===== src/rtl/parity_generator.sv =====
// ---------------------------------------------------------------------------
// parity_generator
//
// Registered parity generator for a wide data word. Every accepted word
// produces a whole-word even-parity bit, its odd-parity complement and one
// even-parity bit per byte. All outputs come straight from flops, with a
// latency of one cycle and a throughput of one word per cycle.
//
// Optional feature (macro PARITY_CHECK_EN): a checker that compares the
// generated whole-word even parity against a caller-supplied parity bit and
// flags a mismatch together with parityValid.
//
// Parameters:
//   DATA_WIDTH      input word width, a multiple of 8 and at least 8
//
// Ports:
//   clk             clock, all state updates on the rising edge
//   reset           synchronous active-high reset
//   dataValid       qualifies dataInput for this cycle
//   dataInput       word covered by parity
//   evenParity      XOR of all bits of the last accepted word
//   oddParity       inverse of evenParity
//   byteParity      bit i = XOR of byte i of the last accepted word
//   parityValid     one-cycle pulse per accepted word
//   expectedParity  (PARITY_CHECK_EN only) parity supplied with dataInput
//   parityError     (PARITY_CHECK_EN only) mismatch flag, 0 unless parityValid
// ---------------------------------------------------------------------------
module parity_generator #(
  parameter int DATA_WIDTH = 64
) (
  input  logic                    clk,
  input  logic                    reset,
  input  logic                    dataValid,
  input  logic [DATA_WIDTH-1:0]   dataInput,
  output logic                    evenParity,
  output logic                    oddParity,
  output logic [DATA_WIDTH/8-1:0] byteParity,
  output logic                    parityValid
`ifdef PARITY_CHECK_EN
  ,
  input  logic                    expectedParity,
  output logic                    parityError
`endif
);

  localparam int NUM_BYTES = DATA_WIDTH / 8;

  // Reject illegal widths at elaboration rather than silently truncating.
  if ((DATA_WIDTH % 8) != 0 || DATA_WIDTH < 8) begin : g_bad_width
    $error("parity_generator: DATA_WIDTH must be a multiple of 8 and >= 8");
  end

  logic [NUM_BYTES-1:0] byte_parity_d, byte_parity_q;
  logic                 even_parity_d, even_parity_q;
  logic                 odd_parity_q;
  logic                 parity_valid_q;

  // Two-level tree: reduce each byte, then reduce the byte results. The
  // whole-word parity is thereby guaranteed to match the per-byte bits.
  // NOTE: every signal written in always_comb gets a default first so no
  // path leaves it unassigned, which would infer a latch.
  always_comb begin
    byte_parity_d = '0;
    for (int i = 0; i < NUM_BYTES; i++) begin
      byte_parity_d[i] = ^dataInput[8*i +: 8];
    end
    even_parity_d = ^byte_parity_d;
  end

  // Parity registers load only on acceptance and otherwise hold; the valid
  // pulse follows dataValid every cycle so it lasts exactly one cycle per word.
  // NOTE: sequential state uses non-blocking assignments so every flop samples
  // the pre-edge values regardless of statement order.
  always_ff @(posedge clk) begin
    if (reset) begin
      byte_parity_q  <= '0;
      even_parity_q  <= 1'b0;
      odd_parity_q   <= 1'b1;
      parity_valid_q <= 1'b0;
    end else begin
      parity_valid_q <= dataValid;
      if (dataValid) begin
        byte_parity_q <= byte_parity_d;
        even_parity_q <= even_parity_d;
        odd_parity_q  <= ~even_parity_d;
      end
    end
  end

`ifdef PARITY_CHECK_EN
  logic parity_error_q;

  // Qualified by dataValid so the flag reads 0 whenever parityValid is low.
  always_ff @(posedge clk) begin
    if (reset) begin
      parity_error_q <= 1'b0;
    end else begin
      parity_error_q <= dataValid & (expectedParity != even_parity_d);
    end
  end

  assign parityError = parity_error_q;
`endif

  assign evenParity  = even_parity_q;
  assign oddParity   = odd_parity_q;
  assign byteParity  = byte_parity_q;
  assign parityValid = parity_valid_q;

endmodule


===== config.mk =====
export PLATFORM = ihp-sg13g2
export DESIGN_NAME = parity_generator
export DESIGN_NICKNAME = d
export VERILOG_FILES = /design/src/rtl/parity_generator.sv
export SDC_FILE = /design/constraint.sdc
export NUM_CORES = 1
export LEC_CHECK = 0
export BUFFER_PORTS_ARGS = -buffer_cell sg13g2_buf_2
export CELL_PAD_IN_SITES_DETAIL_PLACEMENT = 1
export CELL_PAD_IN_SITES_GLOBAL_PLACEMENT = 1
export CORE_UTILIZATION = 31
export DETAILED_ROUTE_END_ITERATION = 8
export PLACE_DENSITY_LB_ADDON = 0.08
export SLEW_MARGIN = 20
export SYNTH_ARGS = -nofsm -noshare
export SYNTH_HDL_FRONTEND = slang
export SYNTH_SLANG_ARGS = --single-unit

===== constraint.sdc =====
create_clock -name clk -period 1.1 [get_ports clk]
set_input_delay 0 -clock clk [delete_from_list [all_inputs] [get_ports clk]]
set_output_delay 0 -clock clk [all_outputs]
set_load 0.03 [all_outputs]

==> out/results.md <==
| Metric | Reported |
|---|---|
| Cell area after synthesis | 0.001725 mm² |
| Number of max-fanout violations in the final report | 0 |
| Clock-pin slew reported for the worst setup and hold paths after clock tree synthesis | 0.04 ns |
| Final Wtd Congestion | 0.5767 |
| Largest vdd supply drop | 0.007826 V |
| Placeable core area | 0.005309 mm² |
| Top library cells by usage in the layout, fill and taps aside | sg13g2_buf_2, sg13g2_xnor2_1, sg13g2_nor2_1 |
| Wire length per cell | 23.14 µm |
| Worst Hold Class | in2reg |
| Leakage Power | 163.5 nW |
| Vias in the first global route | 1009 |
| Setup CP Type | in2reg |
| Top area cells in the synthesized netlist | sg13g2_xnor2_1, sg13g2_dfrbpq_1, sg13g2_nor2_1 |
| Number of antenna diodes | 0 |
| CTS tree | built |
| DPL Wire Length | 4249 µm |
| TritonCTS sink count | 11 |
| Leading cell type in the layout, fill and taps excluded | sg13g2_buf_2 |
| Tap cells | 0 |
| Count of cells resized by post-cts repair | 0 |
| Metal3 Wirelength | 1601 µm |
| Residual DRC | 0 |
| Final net count | 269 |
| Aggregate routed wire length | 4651 µm |
| Outcome | finished clean |
| Clock Path Buffers | 2 |
| Finish-stage setup viols | 0 |
| Critical path arrival | 0.95 ns |
| Die area | 0.01201 mm² |
| Maximum clock rate | 1.122 GHz |
| Crit path required time | 1.15 ns |
| Total length of routed Metal4 wires | 7 µm |
| Global router's overall resource usage | 0.05367 |
| Via total after detailed routing | 874 |
| Number of top-level pins | 78 |
| Portion of the post-synthesis area used by sequential elements | 0.3123 |
| First-pass GRT wire length | 6969 µm |
| Number of instances in the synthesized netlist | 108 |
| Fin crit share | 0.8105 |
| Post-detailed-route count of antenna-violating nets | 0 |
| Synth top area share | 0.4627 |
| Synthesized area per cell | 15.98 µm² |
| Final setup TNS | 0 ns |
| Maximum number of pins on one net before global-route repair | 9 |
| Number of warnings reported in the yosys synthesis log | 1 |
| Number of rows created at floorplan | 19 |
| Unrepaired setup endpoints after global routing | false |
| Pins Over Slew Limit | 0 |
| Effective utilization at floorplan | 0.3250 |
| Number of optimization iterations in the first detailed-route pass | 2 |
| PortBufs | 77 |
| Number of buffers created by CTS | 3 |
| Post-synth cell types | 11 |
| Critical Path Source Type | input pin |
| Final Hold Violating Endpoints | 0 |
| Kind of end point of the critical path | flop |
| Max-cap check violation count | 0 |
| Vias/cell | 4.348 |
| Critical path peak fanout | 2 |
| Initial drt markers | 49 |
| Layout Area Growth over Synthesis | 48.90% |
| Fraction of final layout cells sized beyond drive strength 1 | 0.3980 |
| Antenna violations before repair | 0 |
| DIE WIDTH | 109.6 µm |
| Total routed wire length on the Metal2 layer | 3042 µm |
| Clock insertion delay at the later pin of the skew report | 0.17 ns |
| Worst relative slew slack | 0.9361 |
| Vert. Die Dim | 109.6 µm |
| Flip-flop and latch count after synthesis | 11 |
| Final Critical Period | 0.8916 ns |
| H-tree level count | 1 |
| Areal power density over the cells | 595.3 mW/mm² |
| Utilization after layout | 0.4839 |
| Clock tree skew after final layout | 0 ns |
| Grt total ovfl | 0 |
| Root buffer selected by CTS | sg13g2_buf_4 |
| Measured slew at the worst slew-check pin | 0.1602 ns |
| Cell accounting for the most synthesized area | sg13g2_xnor2_1 |
-- report_power, final --
group	switching (mW)	internal (mW)	total, mW
combinational	0.344	0.349	0.693
clock	0.0830	0.103	0.186
sequential	0.0227	0.628	0.651
total	0.450	1.08	1.53
-- critical path, stage by stage --
cell and delay [ns]:
sg13g2_buf_2 0.06, sg13g2_xor2_1 0.11, sg13g2_xnor2_1 0.12, sg13g2_xnor2_1 0.14, sg13g2_xnor2_1 0.13, sg13g2_xnor2_1 0.13, sg13g2_xnor2_1 0.13, sg13g2_a21o_1 0.13
-- metal layers --
layer | track usage | share of wire
Metal2 | 0.1573 | 0.65
Metal3 | 0.06952 | 0.34
Metal4 | 0 | 0.0015
Metal5 | 0 | 0
-- timing repair --
action / 4_1_cts / 5_1_grt
hold buffers: 1 / 0
hold endpoints to repair: 1 / 0
setup buffers: 0 / 0
-- registers in the layout, indices dropped and copies added (netlist names) --
name,flops
byteParity,8
parityValid,1
oddParity,1
evenParity,1
-- final cells by class --
class                   instances  area [µm²]
fillers                       411        2740
repair buffers                 81       736.6
tie cells                      11       79.83
clock buffers                   3       43.55
inverters                       2       10.89
multi-input cells              92        1154
flip-flops and latches         11       538.9
clock inverters                 1       5.443
-- logic make-up after synthesis --
| family | Yosys count | share of synthesized area |
|---|---|---|
| XOR/XNOR | 63 | 0.5300 |
| AND/OR/NAND/NOR | 25 | 0.1136 |
| flip-flops | 11 | 0.3123 |
| AO/OA/AOI/OAI | 4 | 0.02524 |
| buffers and inverters | 4 | 0.01472 |
| other | 1 | 0.004206 |
-- final timing paths --
| check | slack (ns) | cells past startpoint | from | end |
|---|---|---|---|---|
| worst max-delay path | 0.21 | 8 | dataInput[53] | oddParity |
| worst min-delay path | 0.06 | 3 | dataValid | byteParity[4] |
| worst max register to register | 0.60 | 2 | oddParity | oddParity |
| worst min register to register | 0.31 | 2 | byteParity[6] | byteParity[6] |
-- through the flow --
step	power, mW	worst slack [ns]	hold slack [ns]	instances	instance area (µm²)
after floorplan	1.143	0.1884	0.1363	118	1798
after global placement	1.332	0.04912	0.1692	196	2504
after detailed placement	1.359	0.01034	0.1790	196	2504
after CTS	1.547	0.1871	0.05771	201	2569
after global routing	1.631	0.09102	0.06575	201	2569
final	1.530	0.2084	0.06136	201	2569
-- cells in the mapped netlist --
cell type	instances
sg13g2_dfrbpq_1	11
sg13g2_tiehi	1
sg13g2_nor3_1	8
sg13g2_xnor2_1	55
sg13g2_a21o_1	2
sg13g2_xor2_1	8
sg13g2_buf_1	2
sg13g2_a21oi_1	1
sg13g2_inv_1	2
sg13g2_nor2_1	17
sg13g2_o21ai_1	1
No activity file was read; power rests on OpenSTA's default activity.
